The PDK used here is ASAP7 with modified .lib files: the timing, capacitance and power values were changed, while the .lef, .gds and wire RC files are unchanged. All results below are for the modified .lib, and differ from what the original PDK gives.

--- config.mk ---
export PLATFORM = asap7
export DESIGN_NAME = alu_uart_if
export DESIGN_NICKNAME = d
export VERILOG_FILES = /design/src/rtl/alu_uart_if.sv
export SDC_FILE = /design/constraint.sdc
export NUM_CORES = 1
export LEC_CHECK = 0
export BUFFER_PORTS_ARGS = -buffer_cell BUFx2_ASAP7_75t_R
export CELL_PAD_IN_SITES_DETAIL_PLACEMENT = 1
export CELL_PAD_IN_SITES_GLOBAL_PLACEMENT = 1
export CORE_ASPECT_RATIO = 0.75
export CORE_MARGIN = 0.75
export CORE_UTILIZATION = 40
export CORNER = TC
export CTS_BUF_LIST = BUFx4_ASAP7_75t_R BUFx8_ASAP7_75t_R BUFx16f_ASAP7_75t_R
export CTS_CLUSTER_SIZE = 16
export DETAILED_ROUTE_END_ITERATION = 10
export GPL_ROUTABILITY_DRIVEN = 0
export PLACE_DENSITY = 0.89
export SETUP_SLACK_MARGIN = 10.0
export SLEW_MARGIN = 10
export SYNTH_ARGS = -nofsm -noshare
export SYNTH_HDL_FRONTEND = slang
export SYNTH_SLANG_ARGS = --single-unit
export TC_NLDM_LIB_FILES = /design/modified/asap7sc7p5t_AO_RVT_TT_nldm_211120.lib /design/modified/asap7sc7p5t_INVBUF_RVT_TT_nldm_220122.lib /design/modified/asap7sc7p5t_OA_RVT_TT_nldm_211120.lib /design/modified/asap7sc7p5t_SIMPLE_RVT_TT_nldm_211120.lib /design/modified/asap7sc7p5t_SEQ_RVT_TT_nldm_220123.lib
export TNS_END_PERCENT = 10
--- constraint.sdc ---
# times in ps, capacitances in fF
create_clock -name i_clk -period 460 [get_ports i_clk]
set_clock_uncertainty 20 [all_clocks]
set_input_delay 115 -clock i_clk [delete_from_list [all_inputs] [get_ports i_clk]]
set_output_delay 115 -clock i_clk [all_outputs]
set_load 0.5 [all_outputs]
--- src/rtl/alu_uart_if.sv ---
// alu_uart_if: initiator side of the ALU. It collects operand A, operand B and
// the opcode as three bytes from uart_rx, drives them onto the combinational
// ALU, captures the {carry,res} result and returns it through uart_tx.
//
// Optional feature macro: ALU_IF_CARRY_BYTE_EN
//   defined     -> two bytes per operation: the result LSBs, then {0..0,carry}
//   not defined -> only the result LSBs are returned and the carry is dropped
module alu_uart_if #(
  parameter int NB_DATA = 8,
  parameter int NB_OPS  = 6
) (
  input  logic               i_clk,
  input  logic               i_reset,
  input  logic [NB_DATA-1:0] i_rx_data,
  input  logic               i_rx_done,
  input  logic               i_tx_done,
  output logic               o_tx_start,
  output logic [NB_DATA-1:0] o_tx_data,
  output logic [NB_DATA-1:0] o_data_a,
  output logic [NB_DATA-1:0] o_data_b,
  output logic [NB_OPS-1:0]  o_ops,
  input  logic [NB_DATA:0]   i_alu_res,
  output logic               o_busy
);

  typedef enum logic [2:0] {
    WAIT_A   = 3'd0,
    WAIT_B   = 3'd1,
    WAIT_OP  = 3'd2,
    EXEC     = 3'd3,
    START_LO = 3'd4,
    WAIT_LO  = 3'd5,
    START_HI = 3'd6,
    WAIT_HI  = 3'd7
  } state_t;

  state_t             state_q, state_d;
  logic [NB_DATA-1:0] dataA_q, dataA_d;
  logic [NB_DATA-1:0] dataB_q, dataB_d;
  logic [NB_OPS-1:0]  ops_q, ops_d;
  logic [NB_DATA:0]   res_q, res_d;
  logic               unusedRxBits;

  // Only the low NB_OPS bits of the opcode byte carry meaning; the upper
  // bits are deliberately discarded and collected here so that is explicit.
  assign unusedRxBits = ^i_rx_data[NB_DATA-1:NB_OPS];

  // State and data registers; reset clears everything and parks in WAIT_A.
  always_ff @(posedge i_clk) begin
    if (i_reset) begin
      state_q <= WAIT_A;
      dataA_q <= '0;
      dataB_q <= '0;
      ops_q   <= '0;
      res_q   <= '0;
    end else begin
      state_q <= state_d;
      dataA_q <= dataA_d;
      dataB_q <= dataB_d;
      ops_q   <= ops_d;
      res_q   <= res_d;
    end
  end

  // Next-state and register-load decisions. Received bytes are only
  // accepted in the three collection states, so anything arriving while
  // busy falls through untouched. The operand registers are never cleared
  // after a transaction; they hold until the next byte for their slot.
  always_comb begin
    state_d = state_q;
    dataA_d = dataA_q;
    dataB_d = dataB_q;
    ops_d   = ops_q;
    res_d   = res_q;
    case (state_q)
      WAIT_A: begin
        if (i_rx_done) begin
          dataA_d = i_rx_data;
          state_d = WAIT_B;
        end
      end
      WAIT_B: begin
        if (i_rx_done) begin
          dataB_d = i_rx_data;
          state_d = WAIT_OP;
        end
      end
      WAIT_OP: begin
        if (i_rx_done) begin
          ops_d   = i_rx_data[NB_OPS-1:0];
          state_d = EXEC;
        end
      end
      EXEC: begin
        res_d   = i_alu_res;
        state_d = START_LO;
      end
      START_LO: begin
        state_d = WAIT_LO;
      end
      WAIT_LO: begin
        if (i_tx_done) begin
`ifdef ALU_IF_CARRY_BYTE_EN
          state_d = START_HI;
`else
          state_d = WAIT_A;
`endif
        end
      end
`ifdef ALU_IF_CARRY_BYTE_EN
      START_HI: begin
        state_d = WAIT_HI;
      end
      WAIT_HI: begin
        if (i_tx_done) begin
          state_d = WAIT_A;
        end
      end
`endif
      default: begin
        state_d = WAIT_A;
      end
    endcase
  end

  // Moore outputs decoded purely from the state: the start pulse exists only
  // in the START_* states and the byte stays on o_tx_data through WAIT_*.
  always_comb begin
    o_tx_start = 1'b0;
    o_tx_data  = '0;
    o_busy     = 1'b1;
    case (state_q)
      WAIT_A, WAIT_B, WAIT_OP: begin
        o_busy = 1'b0;
      end
      START_LO: begin
        o_tx_start = 1'b1;
        o_tx_data  = res_q[NB_DATA-1:0];
      end
      WAIT_LO: begin
        o_tx_data = res_q[NB_DATA-1:0];
      end
      START_HI: begin
        o_tx_start = 1'b1;
        o_tx_data  = {{(NB_DATA-1){1'b0}}, res_q[NB_DATA]};
      end
      WAIT_HI: begin
        o_tx_data = {{(NB_DATA-1){1'b0}}, res_q[NB_DATA]};
      end
      default: begin
        o_busy = 1'b1;
      end
    endcase
  end

  assign o_data_a = dataA_q;
  assign o_data_b = dataB_q;
  assign o_ops    = ops_q;

endmodule

--- asap7_excerpts/config.mk ---
# Excerpt of asap7/config.mk
# The design's config.mk overrides what is set with ?=.
export DONT_USE_CELLS          = *x1p*_ASAP7* *xp*_ASAP7*
export DONT_USE_CELLS          += SDF* ICG*
export MIN_ROUTING_LAYER       ?= M2
export MIN_CLK_ROUTING_LAYER   ?= M4
export MAX_ROUTING_LAYER       ?= M7
--- asap7_excerpts/tech.lef ---
# Excerpt of asap7/lef/asap7_tech_1x_201209.lef
LAYER M1
  TYPE ROUTING ;
  DIRECTION VERTICAL ;
  PITCH 0.036 ;
  WIDTH 0.018 ;
END M1
LAYER M2
  TYPE ROUTING ;
  DIRECTION HORIZONTAL ;
  WIDTH 0.018 ;
  PITCH 0.045 0.036 ;
END M2
LAYER M3
  TYPE ROUTING ;
  DIRECTION VERTICAL ;
  PITCH 0.036 ;
  WIDTH 0.018 ;
END M3
LAYER M4
  TYPE ROUTING ;
  DIRECTION HORIZONTAL ;
  PITCH 0.048 ;
  WIDTH 0.024 ;
END M4
LAYER M5
  TYPE ROUTING ;
  DIRECTION VERTICAL ;
  PITCH 0.048 ;
  WIDTH 0.024 ;
END M5
LAYER M6
  TYPE ROUTING ;
  DIRECTION HORIZONTAL ;
  PITCH 0.064 ;
  WIDTH 0.032 ;
END M6
LAYER M7
  TYPE ROUTING ;
  DIRECTION VERTICAL ;
  PITCH 0.064 ;
  WIDTH 0.032 ;
  TYPE ROUTING ;
  DIRECTION VERTICAL ;
END M7
# Excerpt of asap7/lef/asap7sc7p5t_28_R_1x_220121a.lef
SITE asap7sc7p5t
  CLASS CORE ;
  SIZE 0.054 BY 0.270 ;
END asap7sc7p5t
--- asap7_excerpts/setRC.tcl ---
# Excerpt of asap7/setRC.tcl
# Resistance in kohm and capacitance in fF, per um of wire. Final timing uses extracted values instead.
set_layer_rc -layer M2 -resistance 4.62311E-02 -capacitance 1.84542E-01
set_layer_rc -layer M3 -resistance 3.63251E-02 -capacitance 1.53955E-01
set_layer_rc -layer M4 -resistance 2.03083E-02 -capacitance 1.89434E-01
set_layer_rc -layer M5 -resistance 1.93005E-02 -capacitance 1.71593E-01
set_layer_rc -layer M6 -resistance 1.18619E-02 -capacitance 1.76146E-01
set_layer_rc -layer M7 -resistance 1.25311E-02 -capacitance 1.47030E-01
set_wire_rc -signal -resistance 3.23151E-02 -capacitance 1.73323E-01
set_wire_rc -clock -resistance 5.13971E-02 -capacitance 1.44549E-01
--- asap7_excerpts/modified/cells.lib ---
/* modified .lib: these are not the original PDK's values */
/* Excerpt of the modified library that the flow read. Cells: for some kinds of gate, the type with
   the most total area after synthesis of the first run. Some cells of the worst setup path after
   synthesis of the first run are included. Delay tables are given for some arcs of that path, cut
   to the rows and columns near its slews and loads. Further tables are examples, with their first
   few index points only. All files have the units and conditions of the first. Everything else is
   left out. */
/* /design/modified/asap7sc7p5t_AO_RVT_TT_nldm_211120.lib (modified) */
library (asap7sc7p5t_AO_RVT_TT_nldm_211120) {
  delay_model : table_lookup;
  capacitive_load_unit (1,ff);
  leakage_power_unit : "1pW";
  time_unit : "1ps";
  voltage_unit : "1V";
  input_threshold_pct_fall : 50;
  input_threshold_pct_rise : 50;
  nom_voltage : 0.7;
  output_threshold_pct_fall : 50;
  output_threshold_pct_rise : 50;
  slew_lower_threshold_pct_fall : 10;
  slew_lower_threshold_pct_rise : 10;
  slew_upper_threshold_pct_fall : 90;
  slew_upper_threshold_pct_rise : 90;
  lu_table_template (delay_template_7x7_x1) {
    variable_1 : input_net_transition;
    variable_2 : total_output_net_capacitance;
  }
  cell (AO21x1_ASAP7_75t_R) {
    area : 0.08748;
    leakage_power () {
      value : 90.9998;
    }
    pin (Y) {
      direction : output;
      function : "(A1 * A2) + (B)";
      max_capacitance : 46.08;
      timing () {
        related_pin : "A1";
        timing_sense : positive_unate;
        timing_type : combinational;
        cell_rise (delay_template_7x7_x1) {
          index_1 ("5, 10, 20");
          index_2 ("0.72, 1.44");
          values ( \
            "22.8868, 27.3788", \
            "24.4075, 28.8974", \
            "27.201, 31.6956" \
          );
        }
      }
    }
    pin (A1) {
      direction : input;
      capacitance : 0.650549;
    }
    pin (A2) {
      direction : input;
      capacitance : 0.666923;
    }
    pin (B) {
      direction : input;
      capacitance : 0.667762;
    }
  }
}
/* /design/modified/asap7sc7p5t_INVBUF_RVT_TT_nldm_220122.lib (modified) */
library (asap7sc7p5t_INVBUF_RVT_TT_nldm_211120) {
  lu_table_template (delay_template_7x7_x1) {
    variable_1 : input_net_transition;
    variable_2 : total_output_net_capacitance;
  }
  power_lut_template (power_template_7x7_x1) {
    variable_1 : input_transition_time;
    variable_2 : total_output_net_capacitance;
  }
  cell (BUFx2_ASAP7_75t_R) {
    area : 0.0729;
    pin (Y) {
      direction : output;
      function : "A";
      max_capacitance : 92.16;
      timing () {
        related_pin : "A";
        timing_sense : positive_unate;
        timing_type : combinational;
        cell_fall (delay_template_7x7_x1) {
          index_1 ("5, 10, 20");
          index_2 ("1.44, 2.88");
          values ( \
            "34.3523, 40.0229", \
            "37.487, 43.1979", \
            "44.3318, 49.8835" \
          );
        }
      }
    }
    pin (A) {
      direction : input;
      capacitance : 0.619764;
    }
  }
  cell (BUFx3_ASAP7_75t_R) {
    area : 0.08748;
    leakage_power () {
      value : 255.795;
    }
    pin (Y) {
      direction : output;
      function : "A";
      max_capacitance : 92.16;
      timing () {
        related_pin : "A";
        timing_sense : positive_unate;
        timing_type : combinational;
        cell_fall (delay_template_7x7_x1) {
          index_1 ("20, 40, 80");
          index_2 ("2.88, 5.76, 11.52, 23.04");
          values ( \
            "45.0797, 52.0294, 64.1255, 87.7209", \
            "56.8371, 64.0173, 76.4745, 99.8474", \
            "73.1121, 80.7112, 93.5945, 117.197" \
          );
        }
      }
      internal_power () {
        related_pin : "A";
        rise_power (power_template_7x7_x1) {
          index_1 ("5, 10");
          index_2 ("1.44, 2.88, 5.76");
          values ( \
            "0.235179, 0.245019, 0.255607", \
            "0.231287, 0.240224, 0.250722" \
          );
        }
      }
    }
    pin (A) {
      direction : input;
      capacitance : 0.730324;
    }
  }
  cell (INVx1_ASAP7_75t_R) {
    area : 0.04374;
    leakage_power () {
      value : 63.9485;
    }
    pin (Y) {
      direction : output;
      function : "!A";
      max_capacitance : 46.08;
      timing () {
        related_pin : "A";
        timing_sense : negative_unate;
        timing_type : combinational;
        cell_rise (delay_template_7x7_x1) {
          index_1 ("5, 10, 20");
          index_2 ("0.72, 1.44");
          values ( \
            "7.39065, 10.5301", \
            "9.30832, 12.429", \
            "12.4047, 16.3374" \
          );
        }
      }
    }
    pin (A) {
      direction : input;
      capacitance : 0.830704;
    }
  }
}
/* /design/modified/asap7sc7p5t_OA_RVT_TT_nldm_211120.lib (modified) */
library (asap7sc7p5t_OA_RVT_TT_nldm_211120) {
  lu_table_template (delay_template_7x7_x1) {
    variable_1 : input_net_transition;
    variable_2 : total_output_net_capacitance;
  }
  power_lut_template (power_template_7x7_x1) {
    variable_1 : input_transition_time;
    variable_2 : total_output_net_capacitance;
  }
  cell (OA211x2_ASAP7_75t_R) {
    area : 0.11664;
    leakage_power () {
      value : 98.2365;
    }
    pin (Y) {
      direction : output;
      function : "(A1 * B * C) + (A2 * B * C)";
      max_capacitance : 92.16;
      timing () {
        related_pin : "A2";
        timing_sense : positive_unate;
        timing_type : combinational;
        cell_fall (delay_template_7x7_x1) {
          index_1 ("10, 20, 40");
          index_2 ("1.44, 2.88");
          values ( \
            "43.7397, 49.0046", \
            "47.6054, 52.8644", \
            "56.4638, 61.6577" \
          );
        }
      }
      internal_power () {
        related_pin : "C";
        when : "(!A1 * A2 * B)";
        rise_power (power_template_7x7_x1) {
          index_1 ("5, 10, 20");
          index_2 ("1.44, 2.88");
          values ( \
            "0.111295, 0.114951", \
            "0.110129, 0.113867", \
            "0.109299, 0.112751" \
          );
        }
      }
    }
    pin (A1) {
      direction : input;
      capacitance : 0.449045;
    }
    pin (A2) {
      direction : input;
      capacitance : 0.475555;
    }
    pin (B) {
      direction : input;
      capacitance : 0.362307;
    }
    pin (C) {
      direction : input;
      capacitance : 0.372098;
    }
  }
}
/* /design/modified/asap7sc7p5t_SIMPLE_RVT_TT_nldm_211120.lib (modified) */
library (asap7sc7p5t_SIMPLE_RVT_TT_nldm_211120) {
  lu_table_template (delay_template_7x7_x1) {
    variable_1 : input_net_transition;
    variable_2 : total_output_net_capacitance;
  }
  cell (AND3x1_ASAP7_75t_R) {
    area : 0.08748;
    leakage_power () {
      value : 106.806;
    }
    pin (Y) {
      direction : output;
      function : "(A * B * C)";
      max_capacitance : 46.08;
      timing () {
        related_pin : "A";
        timing_sense : positive_unate;
        timing_type : combinational;
        cell_rise (delay_template_7x7_x1) {
          index_1 ("5, 10");
          index_2 ("0.72, 1.44");
          values ( \
            "22.9984, 26.9699", \
            "24.359, 28.3801" \
          );
        }
      }
    }
    pin (A) {
      direction : input;
      capacitance : 0.536677;
    }
    pin (B) {
      direction : input;
      capacitance : 0.503244;
    }
    pin (C) {
      direction : input;
      capacitance : 0.502584;
    }
  }
  cell (NAND2x2_ASAP7_75t_R) {
    area : 0.1458;
    leakage_power () {
      value : 162.399;
    }
    pin (Y) {
      direction : output;
      function : "(!A) + (!B)";
      max_capacitance : 92.16;
      timing () {
        related_pin : "A";
        timing_sense : negative_unate;
        timing_type : combinational;
        cell_rise (delay_template_7x7_x1) {
          index_1 ("5, 10");
          index_2 ("1.44, 2.88, 5.76");
          values ( \
            "13.4004, 17.3473, 24.7774", \
            "15.602, 19.4951, 27.157" \
          );
        }
      }
    }
    pin (A) {
      direction : input;
      capacitance : 2.03737;
    }
    pin (B) {
      direction : input;
      capacitance : 2.16189;
    }
  }
  cell (NOR2x2_ASAP7_75t_R) {
    area : 0.1458;
    leakage_power () {
      value : 111.606;
    }
    pin (Y) {
      direction : output;
      function : "(!A * !B)";
      max_capacitance : 92.16;
      timing () {
        related_pin : "A";
        timing_sense : negative_unate;
        timing_type : combinational;
        cell_rise (delay_template_7x7_x1) {
          index_1 ("5, 10");
          index_2 ("1.44, 2.88, 5.76");
          values ( \
            "12.3464, 16.133, 23.5831", \
            "14.3208, 18.132, 25.6193" \
          );
        }
      }
    }
    pin (A) {
      direction : input;
      capacitance : 2.4328;
    }
    pin (B) {
      direction : input;
      capacitance : 2.58405;
    }
  }
  cell (OR4x1_ASAP7_75t_R) {
    area : 0.10206;
    leakage_power () {
      value : 87.0504;
    }
    pin (Y) {
      direction : output;
      function : "(A) + (B) + (C) + (D)";
      max_capacitance : 46.08;
      timing () {
        related_pin : "A";
        timing_sense : positive_unate;
        timing_type : combinational;
        cell_rise (delay_template_7x7_x1) {
          index_1 ("5, 10");
          index_2 ("0.72, 1.44");
          values ( \
            "14.1713, 17.3903", \
            "15.951, 19.1547" \
          );
        }
      }
    }
    pin (A) {
      direction : input;
      capacitance : 0.542519;
    }
    pin (B) {
      direction : input;
      capacitance : 0.502188;
    }
    pin (C) {
      direction : input;
      capacitance : 0.498477;
    }
    pin (D) {
      direction : input;
      capacitance : 0.516181;
    }
  }
}
/* /design/modified/asap7sc7p5t_SEQ_RVT_TT_nldm_220123.lib (modified) */
library (asap7sc7p5t_SEQ_RVT_TT_nldm_220123) {
  lu_table_template (delay_template_7x7) {
    variable_1 : input_net_transition;
    variable_2 : total_output_net_capacitance;
  }
  power_lut_template (passive_power_template_7x1) {
    variable_1 : input_transition_time;
  }
  cell (DFFHQNx1_ASAP7_75t_R) {
    area : 0.2916;
    leakage_power () {
      value : 252.711;
    }
    pin (QN) {
      direction : output;
      function : "IQN";
      max_capacitance : 46.08;
      timing () {
        related_pin : "CLK";
        timing_sense : non_unate;
        timing_type : rising_edge;
        cell_fall (delay_template_7x7) {
          index_1 ("5, 10, 20");
          index_2 ("1.44, 2.88, 5.76");
          values ( \
            "62.2738, 72.5022, 87.7866", \
            "64.4108, 74.6402, 89.9251", \
            "68.4365, 78.6638, 93.9524" \
          );
        }
      }
    }
    pin (CLK) {
      direction : input;
      capacitance : 0.66463;
      internal_power () {
        when : "(!D * !QN)";
        fall_power (passive_power_template_7x1) {
          index_1 ("5, 10, 20");
          values ( \
            "0.619744, 0.616037, 0.609666" \
          );
        }
      }
    }
    pin (D) {
      direction : input;
      capacitance : 0.782351;
    }
    ff (IQN,IQNN) {
      clocked_on : "CLK";
      next_state : "!D";
    }
  }
}
(results with the modified .lib)
== Word level (Yosys, flattened, before mapping) ==
Index checks and enable logic that the tools add are counted.

* Logic and storage cells: 33
* Bits of input ports: 21
* Bits in registers: 34
* Output and inout port bits: 32

* Equal/unequal tests: 11
* Muxes and demuxes: 8
* Reduce and logical (&&, ||, !) cells: 9

{| class="wikitable"
|+ Operators with widths
! cell !! count
|-
| case mux 3 bit (6 select lines) || 1
|-
| case mux 8 bit (2 select lines) || 1
|-
| == test 3 bit, second input constant || 4
|-
| 2-to-1 mux 3 bit || 4
|-
| inequality test 2 bit, second input constant || 4
|-
| == test 3 x 2 -> 1 bit, second input constant || 2
|-
| AND reduction 2 bit || 3
|-
| OR reduction 2 bit || 3
|-
| AND reduction 4 bit || 1
|-
| == test 3 x 1 -> 1 bit, second input constant || 1
|-
| logical NOT 3 bit || 1
|-
| OR reduction 3 bit || 1
|-
| 2-to-1 mux 1 bit || 2
|}

== Depth between registers and ports, before layout ==
Gate-level depths: netlist of the first run.

* Depth after elaboration: 3
* Mapped depth: 6
* Mapped depth without buffers: 3

== Least setup slack after synthesis of the first run ==
OpenSTA, ideal clock, no wires.

* Path type: flip-flop to output port
* Start: register state_q[1]
* End: output port o_tx_data[0]
* Setup slack: 21.0 ps
* Stages on the path, launching flop included: 5
* Path buffers: 3
* Arrival time: 304.0 ps
* Cell sequence: DFFHQNx1 -> BUFx3 -> BUFx3 -> OA211x2 -> BUFx2

* Word-level cells in the longest chain between the ends: 3
* Elaborated cells on any way between the ends: 7
* Classes of those cells: 4 x eq/ne; 1 x mux; 2 x reduce/logical

{| class="wikitable"
|+ Ends and longest elaborated chain
! item !! line !! text
|-
| from (decl) || 37 || <nowiki>state_t state_q, state_d;</nowiki>
|-
| from (signal assigned) || 57 || <nowiki>state_q <= state_d;</nowiki>
|-
| == test 3 bit || 132 || <nowiki>case (state_q)</nowiki>
|-
| OR reduction 2 bit (no source line) || - ||
|-
| case mux 8 bit (2 select lines) (*) || 132 ||
|-
| to (decl) || 18 || <nowiki>output logic [NB_DATA-1:0] o_tx_data,</nowiki>
|}

Mark *: on every way between the ends. The rest lies on a longest branch, timed or not.

== Worst setup path in the final report of the first run ==
* Start: register state_q[1]
* End: output port o_tx_data[6]

The elaborated chain is that of the path after synthesis.

== Cells and area after synthesis of the first run, for the excerpt's cell types ==
{| class="wikitable"
|+ Cells by type
! cell type !! count !! area (um2)
|-
| DFFHQNx1 || 34 || 9.914
|-
| OA211x2 || 34 || 3.966
|-
| BUFx3 || 20 || 1.750
|-
| INVx1 || 37 || 1.618
|-
| BUFx2 || 20 || 1.458
|-
| OR4x1 || 14 || 1.429
|-
| AO21x1 || 9 || 0.787
|-
| AND3x1 || 8 || 0.700
|-
| NAND2x2 || 2 || 0.292
|-
| NOR2x2 || 2 || 0.292
|-
| other types (10) || 26 || 2.785
|-
| all cells || 206 || 24.990
|}

== Slew, load and delay along the worst setup path after synthesis of the first run ==
OpenSTA, ideal clock, no wires.

* Path type: flip-flop to output port
* Clock arrival at the launching flip-flop: 0.0 ps

{| class="wikitable"
|+ Arc by arc
! cell type !! arc !! transitions !! input slew (ps) !! load (fF) !! arc delay (ps)
|-
| DFFHQNx1 || CLK to QN || rise to fall || 0.0 || 5.26 || 83.0
|-
| BUFx3 || A to Y || fall to fall || 61.5 || 6.07 || 73.7
|-
| BUFx3 || A to Y || fall to fall || 36.8 || 4.76 || 59.6
|-
| OA211x2 || A2 to Y || fall to fall || 29.9 || 0.62 || 49.0
|-
| BUFx2 || A to Y || fall to fall || 17.1 || 0.50 || 38.7
|}

* Arrival time: 304.0 ps
* Required time: 325.0 ps
* Setup slack: 21.0 ps

(results with the modified .lib)
==> results of run 1 <==
-- routing by layer --
layer / vias to the layer above / share of wire [%] / GRT usage, %
M1: 707 / - / -
M2: 876 / 43 / 15.4
M3: 82 / 43 / 12.1
M4: 41 / 7.7 / 3.00
M5: 0 / 6.1 / 3.21
M6: 0 / 0 / 0
M7: - / 0 / 0
-- kinds of logic after synthesis --
family / count (synthesis) / share of synthesized area, %
flops: 34 / 39.7
compound gates: 45 / 20.3
simple gates: 44 / 17.3
buf+inv: 83 / 22.7
-- layout by cell type (no fill, tap or decap), drive strengths merged, types with 4 or more instances in the layout --
master,count
AND3,8
NAND2,4
DFFHQN,34
OR4,14
BUF,68
OR3,8
AO21,9
OA211,34
INV,37
-- repair_timing --
item	in CTS	in global routing
hold endpoints to repair	0	0
hold buffers	0	0
pin swaps	4	1
resized for setup	10	0
endpoints found under the setup margin	10	6
cloned	0	0
setup buffers	5	0
-- sequential cells by signal (all words and copies together), names as in the netlist --
name,cells
res_q,9
o_data_b,8
state_q,3
o_ops,6
o_data_a,8
-- stage by stage --
step / cell area, sq um / worst slack, ps / power (uW) / hold WS, ps
finish: 27.8 / -8.41 / 189 / 28.0
detailed placement: 26.5 / 72.0 / 134 / 80.0
global route: 27.8 / -17.5 / 195 / 22.7
CTS: 27.8 / -9.09 / 191 / 27.5
floorplan: 25.0 / 21.0 / 132 / 112
global placement: 26.5 / 74.0 / 134 / 79.8
-- report_power, final --
group / internal (uW) / total, uW / switching [uW]
combinational: 12.3 / 27.1 / 14.8
clock: 23.4 / 58.0 / 34.6
sequential: 101 / 104 / 2.68
total: 137 / 189 / 52.1
-- worst max-delay path: cells and delay by family (launching register included) --
| family | cells | cell delay, ps |
|---|---|---|
| DFF | 1 | 108 |
| buffers and inverters | 2 | 92 |
| and+or+nand+nor | 1 | 22 |
-- final timing paths --
| check | to | slack (ps) | depth (start not counted) |
|---|---|---|---|
| setup / recovery | o_tx_data[6] | -8 | 3 |
| hold / removal | res_q[7] | 28 | 2 |
| setup reg to reg | o_data_a[3] | 26 | 6 |
| hold reg to reg | o_data_a[0] | 79 | 2 |
-- layout make-up --
type / count / area share (%)
clock buffers: 7 / 2.57
inverters: 37 / 5.86
multi-input cells: 89 / 33.8
flip-flops and latches: 34 / 35.7
well taps: 50 / 5.24
repair buffers: 61 / 16.9
==> out/results.ini, run 1 <==
[floorplan]
dieHeight_um = 8.35
die_x_um = 10.6
core_sq_um = 61.2
initial_core_util_pct = 40.8
ioPinCount = 53
core.rowCount = 25
die-area_sq_um = 88.7

[sta]
fin_setup_tns_ps = -29.1
fmax_ghz = 2.13
rsz0062_at_grt = true
min_period_ps = 468
finalCritPeriodShare_pct = 102
worst_pin_slew_ps = 179
hold_viol_final = 0
worst_slack_ps = -8.41
setup_viol_count_final = 4
relSlewSlack_pct = 44.0
slew_viol_final = 0

[clocking]
path_clk_slew_ps = 45
cts_buffer_depth = 2
clk_latency_ps = 111
cts_tree = built
cts.sinks = 34
numCtsBuffers = 5
clock-root-buffer = BUFx4
htree_levels = 2

[critical_path]
crit_chain = BUFx6f, AND3x1, BUFx3
cp-start-kind = flip-flop
cp-end-kind = output pin
cpMaxStageDelayCell = DFFHQNx2
path_class = flip-flop to output pin
critPathMaxFanout = 7
crit_path_start = state_q[1]
max_stage_delay_ps = 108
r2r-start = state_q[1]
arrival_ps = 333
worstPathRequired_ps = 325

[grt]
gr-total-overflow = 0
grt_usage_pct = 6.86
grt_pass1_vias = 1759
grt_max_degree = 35
grt_pass1_wl_um = 759

[drt]
drcViolationCount = 0
ant_nets = 0
first_iter_violations = 45
routed-wl-m4_um = 37
vias = 1706
m3WireLength_um = 205
first_pass_iters = 2
wl_per_cell_um = 1.72
viasPerCell = 6.14
routed_wl_um = 478
wl_m2_um = 207

[synthesis]
netlist_top_cells_count = 37 x INVx1, 34 x DFFHQNx1, 34 x OA211x2, 20 x BUFx2, 20 x BUFx3
synth_area_per_cell_sq_um = 0.121
yosys.area.top_type = DFFHQNx1
ys_warn_count = 1
yosysTopAreaCellShare_pct = 39.7
synthArstFlopShare_pct = 0
synth_area_sq_um = 25.0
ys_seq_elements = 34
synth_most_common_cell = INVx1
syn_nets = 227
ys_types = 20
synth.area.top_cells = DFFHQNx1 40%, OA211x2 16%, BUFx3 7.0%
synth_flop_cell = DFFHQNx1
synthCells = 206
ys_seq_area_share_pct = 39.7

[outcome]
violations = setup timing
status = complete, but fails checks

[finish]
multiInputGateArea_sq_um = 9.40
final_cells = 278
n_fill_cell = 422
fin_nets = 249
post-route-util_pct = 45.5
antenna_cells = 0
area_growth_pct = 11.4
drive_above_1_share_pct = 50.4
seq_area_sq_um = 9.94

[worst_hold_path]
worstHoldStart = i_alu_res[7]
holdCritPathClass = input port to flip-flop

[power]
p_leak_uw = 0.0280
power_density_nw_per_um2 = 6790
peakVddDrop_mv = 1.52

[job]
maxCapViolations = 0

[place]
dp_hpwl_um = 342
io_buffers = 52
placedCellCount = 266

(Power assumes the default switching activity.)
==> run 2, diff against run 1 <==
--- a/config.mk
+++ b/config.mk
@@ -5,6 +5,7 @@
 export SDC_FILE = /design/constraint.sdc
 export NUM_CORES = 1
 export LEC_CHECK = 0
+export ABC_AREA = 1
 export BUFFER_PORTS_ARGS = -buffer_cell BUFx2_ASAP7_75t_R
 export CELL_PAD_IN_SITES_DETAIL_PLACEMENT = 1
 export CELL_PAD_IN_SITES_GLOBAL_PLACEMENT = 1
@@ -16,7 +17,7 @@
 export CTS_CLUSTER_SIZE = 16
 export DETAILED_ROUTE_END_ITERATION = 10
 export GPL_ROUTABILITY_DRIVEN = 0
-export PLACE_DENSITY = 0.89
+export PLACE_DENSITY = 0.9
 export SETUP_SLACK_MARGIN = 10.0
 export SLEW_MARGIN = 10
 export SYNTH_ARGS = -nofsm -noshare
(results with the modified .lib)
==> run 2 against run 1 <==
Against the previous run: the flow still finishes with violations (setup timing); clock power increased by 3.4%; non-clock buffer count down 5; worst setup slack worse by 15 ps; sequential share of layout area decreased by 1.5 points; die area down 3.7%; via count down 2.9%; power is 8.1% higher; sequential power increased by 6%; register-to-register slack improved by 37 ps; area after synthesis is 4.4% lower; first-iteration DRC count down 8.9%; design area grew 4.2%.
==> out/results.ini, run 2 <==
[outcome]
status = complete, but fails checks
violations = setup timing

[power]
peakVddDrop_mv = 1.58  ; +3.7%
p_sw_share_pct = 32.0  ; +4.4 points
clockPowerShare_pct = 29.3  ; -1.4 points
p_sw_uw = 65.4  ; +26%
seq_power_share_pct = 53.9  ; -1.1 points
combPwrFrac_pct = 16.8  ; +2.5 points
p_leak_uw = 0.0277  ; -1.1%
power_density_nw_per_um2 = 7050  ; +3.7%
internal_power_uw = 139  ; +1.4%

[synthesis]
synthArstFlopShare_pct = 0  ; unchanged
synth_area_sq_um = 23.9  ; -4.4%
synth.area.top_cells = DFFHQNx1 41%, NAND2x1 16%, AND3x1 9.5%
synthCells = 197  ; -4.4%
yosysTopAreaCellShare_pct = 41.5  ; +1.8 points
ys_warn_count = 1  ; unchanged
syn_nets = 218  ; -4.0%
synth_area_per_cell_sq_um = 0.121  ; about the same
synth_flop_cell = DFFHQNx1
ys_seq_elements = 34  ; unchanged
ys_types = 24  ; +20%
ys_seq_area_share_pct = 41.5  ; +1.8 points
yosys.area.top_type = DFFHQNx1
netlist_top_cells_count = 45 x NAND2x1, 36 x INVx1, 34 x DFFHQNx1, 26 x AND3x1, 10 x OA21x2
synth_most_common_cell = NAND2x1

[job]
maxCapViolations = 0  ; unchanged

[clocking]
clk_latency_ps = 114  ; +3 ps
numCtsBuffers = 5  ; unchanged
htree_levels = 2  ; unchanged
holdBufCountCts = 0  ; unchanged
cts.sinks = 34  ; unchanged
cts_tree = built
cts_buffer_depth = 2  ; unchanged
clock-root-buffer = BUFx4
path_clk_slew_ps = 49  ; +4 ps

[critical_path]
arrival_ps = 348  ; +15 ps
reg2reg_setup_slack_ps = 63  ; +37 ps
max_stage_delay_ps = 112  ; +4 ps
cp-start-kind = flip-flop
critPathTopFamily = flip-flops
critPathMaxFanout = 7  ; unchanged
ff2ff_path_depth = 6  ; unchanged
path_class = flip-flop to output pin
worstPathRequired_ps = 325  ; about the same
crit_chain = NAND2x2, NOR2x1, BUFx3
cpMaxStageDelayCell = DFFHQNx2
crit_buf_inv = 1  ; -1
r2r-end = o_ops[0]
cp-end-kind = output pin
r2r-start = state_q[1]

[sta]
worst_slack_ps = -23.0  ; -14.6 ps
hold_viol_final = 0  ; unchanged
min_period_ps = 483  ; +14.6 ps
setup_viol_count_final = 9  ; +5
worst_pin_slew_ps = 166  ; -13.0 ps
relSlewSlack_pct = 48.1  ; +4.1 points
finalCritPeriodShare_pct = 105  ; +3.2 points
fin_hold_ws_ps = 13.6  ; -14.4 ps
fin_setup_tns_ps = -152  ; -123 ps
fmax_ghz = 2.07  ; -3.0%
slew_viol_final = 0  ; unchanged
rsz0062_at_grt = true

[finish]
fin_nets = 273  ; +9.6%
final_common_cell = NAND2x1
n_fill_cell = 452  ; +7.1%
post-route-util_pct = 50.3  ; +4.8 points
seq_area_sq_um = 9.93  ; -0.15%
final_cell_mix = 45 x NAND2x1, 44 x BUFx2, 35 x INVx1
antenna_cells = 0  ; unchanged
design_area_sq_um = 29.0  ; +4.2%
area_growth_pct = 21.4
top_register = res_q
largest_register_ffs = 9  ; unchanged
drive_above_1_share_pct = 34.0  ; -16 points
multiInputGateArea_sq_um = 10.9  ; +16%

[place]
dp_hpwl_um = 347  ; +1.7%
placed_cell_area_sq_um = 27.7  ; +4.5%
io_buffers = 52  ; unchanged
place_ws_ps = 49.8  ; -22.2 ps

[floorplan]
dieHeight_um = 8.19  ; -1.8%
core.rowCount = 24  ; -4.0%
ioPinCount = 53  ; unchanged
core_sq_um = 57.7  ; -5.7%
die_x_um = 10.4  ; -1.9%
initial_core_util_pct = 41.4  ; +0.58 points
die-area_sq_um = 85.4  ; -3.7%

[drt]
routed_wl_um = 449  ; -6.1%
vias = 1656  ; -2.9%
first_pass_iters = 4  ; +2
wl_per_cell_um = 1.49  ; -13%
drcViolationCount = 0  ; unchanged
viasPerCell = 5.50  ; -10%
ant_nets = 0  ; unchanged
first_iter_violations = 41  ; -8.9%

[grt]
grt_pass1_vias = 1752  ; -0.40%
grt_pass1_wl_um = 759  ; unchanged
grt_usage_pct = 6.91  ; +0.046 points
grt_max_degree = 26  ; -26%
gr-total-overflow = 0  ; unchanged

[worst_hold_path]
min_path_cells = 2  ; unchanged
hold_end = res_q[0]
worstHoldStart = i_alu_res[0]
holdCritPathClass = input port to flip-flop

==> run 2: cell types whose count changed after synthesis, moves of 3 or more <==
cell / delta
OR4x1: -13
BUFx6f: -4
NOR2x1: +8
AO21x1: -8
OR3x1: -6
OAI21x1: +5
BUFx2: -18
OA21x2: +9
AND3x1: +18
NAND2x1: +43
AND4x1: -3
OA211x2: -34
AOI21x1: +9
BUFx3: -19
==> run 2: logic make-up (layout without fill, tap and decap cells) <==
family                 after synthesis  after routing  share of synthesized area (%)
and+or+nand+nor                     89             90                           32.9
buffers and inverters               48            103                           13.5
DFF                                 34             34                           41.5
AOI/OAI and AO/OA                   26             26                           12.1
==> run 2: worst register-to-register path, stage delays in order (launching register included) <==
cell	delay [ps]
DFFHQNx2	112
BUFx3	67
INVx1	23
AND3x1	67
INVx3	35
NAND2x1	24
AND3x1	30
==> run 2: worst max path at each step <==
stage                from            to  slack [ps]  cells past startpoint
6_report       state_q[1]  o_tx_data[2]         -23                      3
5_1_grt        state_q[1]  o_tx_data[2]         -38                      3
4_1_cts        state_q[1]  o_tx_data[2]         -25                      3
3_5_place_dp    i_rx_done   o_data_a[1]          50                      6
3_3_place_gp    i_rx_done   o_data_a[2]          52                      6
2_1_floorplan   i_rx_done   o_data_a[7]         116                      6
==> run 2: per-layer routing <==
| metal | wire [um] | vias up | track usage, % |
|---|---|---|---|
| M3 | 196 | 71 | 12.5 |
| M6 | 0 | 0 | 0 |
| M7 | 0 | - | 0 |
| M5 | 30 | 0 | 3.07 |
| M4 | 25 | 42 | 2.67 |
| M1 | - | 711 | - |
| M2 | 196 | 832 | 15.5 |
==> run 2: what timing repair did <==
item / 4_1_cts / 5_1_grt
setup endpoints to repair: 10 / 9
endpoints found under the hold margin: 0 / 0
pin swaps: 2 / 0
gates resized for setup: 11 / 0
setup buffers: 3 / 0
gates cloned: 1 / 0
==> run 2: cell type report <==
| class | instances | area share, % |
|---|---|---|
| multi-input cells | 116 | 37.6 |
| flip-flops and latches | 34 | 34.2 |
| repair buffers | 56 | 14.7 |
| inverters | 39 | 6.13 |
| well taps | 48 | 4.82 |
| clock buffers | 6 | 2.11 |
| clock inverters | 2 | 0.452 |
==> run 2: stage by stage <==
stage / total power, uW / cells
after global placement: 148 / 289
after CTS: 206 / 301
final: 204 / 301
after global routing: 211 / 301
after floorplan: 140 / 197
after detailed placement: 148 / 289
==> run 2: power by group through the flow <==
stage / registers [uW] / logic, uW / clock network [uW]
final: 110 / 34.3 / 60.0
after global routing: 111 / 36.9 / 63.6
after CTS: 110 / 34.8 / 61.0
after detailed placement: 115 / 33.6 / 0
after global placement: 114 / 33.1 / 0
after floorplan: 113 / 26.8 / 0
==> run 3, diff against run 2 <==
--- a/config.mk
+++ b/config.mk
@@ -7,10 +7,11 @@
 export LEC_CHECK = 0
 export ABC_AREA = 1
 export BUFFER_PORTS_ARGS = -buffer_cell BUFx2_ASAP7_75t_R
+export CAP_MARGIN = 40
 export CELL_PAD_IN_SITES_DETAIL_PLACEMENT = 1
 export CELL_PAD_IN_SITES_GLOBAL_PLACEMENT = 1
 export CORE_ASPECT_RATIO = 0.75
-export CORE_MARGIN = 0.75
+export CORE_MARGIN = 1.2
 export CORE_UTILIZATION = 40
 export CORNER = TC
 export CTS_BUF_LIST = BUFx4_ASAP7_75t_R BUFx8_ASAP7_75t_R BUFx16f_ASAP7_75t_R
(results with the modified .lib)
==> run 3 against run 2 <==
Against the previous run: sequential power about the same; sequential cell count unchanged; hold slack got worse by 2.0 ps; clock-buffer cell count increased by 1; critical path type unchanged; the run still ends with setup timing unresolved.
==> out/results.ini, run 3 (synthesis results as in run 2) <==
[grt]
grt_max_degree = 26  ; unchanged
grt_pass1_vias = 1737  ; -0.86%
gr-total-overflow = 0  ; unchanged
grt_pass1_wl_um = 792  ; +4.3%
grt_usage_pct = 6.17  ; -0.73 points

[finish]
final_cell_mix = 45 x NAND2x1, 44 x BUFx2, 35 x INVx1
multiInputGateArea_sq_um = 10.9  ; unchanged
antenna_cells = 0  ; unchanged
n_fill_cell = 427  ; -5.5%
final_cells = 301  ; unchanged
drive_above_1_share_pct = 34.0  ; unchanged
largest_register_ffs = 9  ; unchanged
seq_area_sq_um = 9.93  ; unchanged
final_common_cell = NAND2x1
area_growth_pct = 23.4
post-route-util_pct = 51.4  ; +1.1 points
fin_nets = 273  ; unchanged
top_register = res_q

[critical_path]
max_stage_delay_ps = 87  ; -24 ps
critPathMaxFanout = 3  ; -4
cp-end-kind = output pin
path_class = flip-flop to output pin
arrival_ps = 352  ; +4 ps
reg2reg_setup_slack_ps = 65  ; +2 ps
worstPathRequired_ps = 325  ; about the same
critPathTopFamily = buffers and inverters
cp-start-kind = flip-flop
crit_chain = BUFx3, OR3x1, OAI21x1, BUFx3
cp_common_cell = BUFx3
crit_buf_inv = 2  ; +1
cpMaxStageDelayCell = DFFHQNx1

[sta]
finalCritPeriodShare_pct = 106  ; +0.88 points
fmax_ghz = 2.05  ; -0.83%
worst_slack_ps = -27.1  ; -4.06 ps
relSlewSlack_pct = 45.6  ; -2.5 points
setup_viol_count_final = 9  ; unchanged
min_period_ps = 487  ; +4.06 ps
rsz0062_at_grt = true
slew_viol_final = 0  ; unchanged
worst_pin_slew_ps = 174  ; +8.02 ps
hold_viol_final = 0  ; unchanged

[floorplan]
dieHeight_um = 9.09  ; +11%
core_sq_um = 57.4  ; -0.61%
initial_core_util_pct = 41.6  ; +0.25 points
die_x_um = 11.3  ; +8.6%
ioPinCount = 53  ; unchanged
core.rowCount = 24  ; unchanged
die-area_sq_um = 103  ; +21%

[outcome]
status = complete, but fails checks
violations = setup timing

[drt]
first_iter_violations = 28  ; -32%
viasPerCell = 5.69  ; +3.4%
vias = 1713  ; +3.4%
wl_per_cell_um = 1.65  ; +10%
ant_nets = 0  ; unchanged
routed_wl_um = 496  ; +10%
first_pass_iters = 3  ; -1
drcViolationCount = 0  ; unchanged

[worst_hold_path]
holdCritPathClass = input port to flip-flop

[job]
maxCapViolations = 0  ; unchanged

[clocking]
cts_tree = built
numCtsBuffers = 5  ; unchanged
path_clk_slew_ps = 51  ; +2 ps
clk_latency_ps = 115  ; about the same
htree_levels = 2  ; unchanged
cts_buffer_depth = 2  ; unchanged
cts.sinks = 34  ; unchanged
clock-root-buffer = BUFx4

[place]
place_ws_ps = 46.5  ; -3.35 ps
placedCellCount = 289  ; unchanged
io_buffers = 52  ; unchanged
dp_hpwl_um = 367  ; +5.5%

[power]
p_leak_uw = 0.0287  ; +3.7%
peakVddDrop_mv = 2.30  ; +46%
power_density_nw_per_um2 = 7760  ; +10%

## run 3: cell count changes in the layout (fill, tap and decap cells not counted), sizes merged
cell,change
BUF,+1
INV,-1
## run 3: final cells by class
| cell class | instances | share of cell area [%] |
|---|---|---|
| clock inverter | 1 | 0.198 |
| timing repair buffer | 56 | 14.4 |
| inverter | 39 | 6.03 |
| tap | 48 | 4.75 |
| clock buffer | 7 | 3.91 |
| multi-input combinational | 116 | 37.0 |
| sequential | 34 | 33.7 |
## run 3: final timing paths
path                     start           end  depth (start not counted)
setup / recovery    state_q[2]  o_tx_data[0]                          4
setup reg to reg    state_q[2]   o_data_a[5]                          6
hold reg to reg       o_ops[1]      o_ops[1]                          2
hold / removal    i_alu_res[7]      res_q[7]                          2
## run 3: repair_timing
item | in CTS | in global routing
pin swaps | 2 | 0
hold buffers | 0 | 0
endpoints found under the setup margin | 10 | 9
hold endpoints to repair | 0 | 0
cloned | 1 | 0
setup buffers | 3 | 0
resized for setup | 11 | 0
## run 3: layer usage
metal	vias up	track usage, %	wire (um)
M4	40	2.59	41
M2	881	12.4	187
M6	0	0	0
M7	-	0	0
M1	711	-	-
M5	0	3.44	41
M3	81	11.8	225
## run 3: power by group
part           internal [uW]  switching [uW]
Sequential               104            6.42
Combinational           13.6            21.1
Clock                   42.6            41.0
## run 3: per-stage QoR
| stage | hold slack [ps] | power [uW] | cell area, sq um | setup TNS, ps |
|---|---|---|---|---|
| floorplan | 60.1 | 140 | 23.9 | 0 |
| global placement | 62.0 | 148 | 27.7 | 0 |
| detailed placement | 61.6 | 148 | 27.7 | 0 |
| CTS | 10.8 | 229 | 29.5 | -172 |
| global route | 7.04 | 235 | 29.5 | -306 |
| finish | 11.6 | 229 | 29.5 | -184 |
## run 3: worst reg2reg max path: stages, from the launching register on
cell and delay [ps]:
DFFHQNx1 88, BUFx3 53, AND2x2 28, AND3x1 73, INVx2 54, NAND2x1 28, AND3x1 32
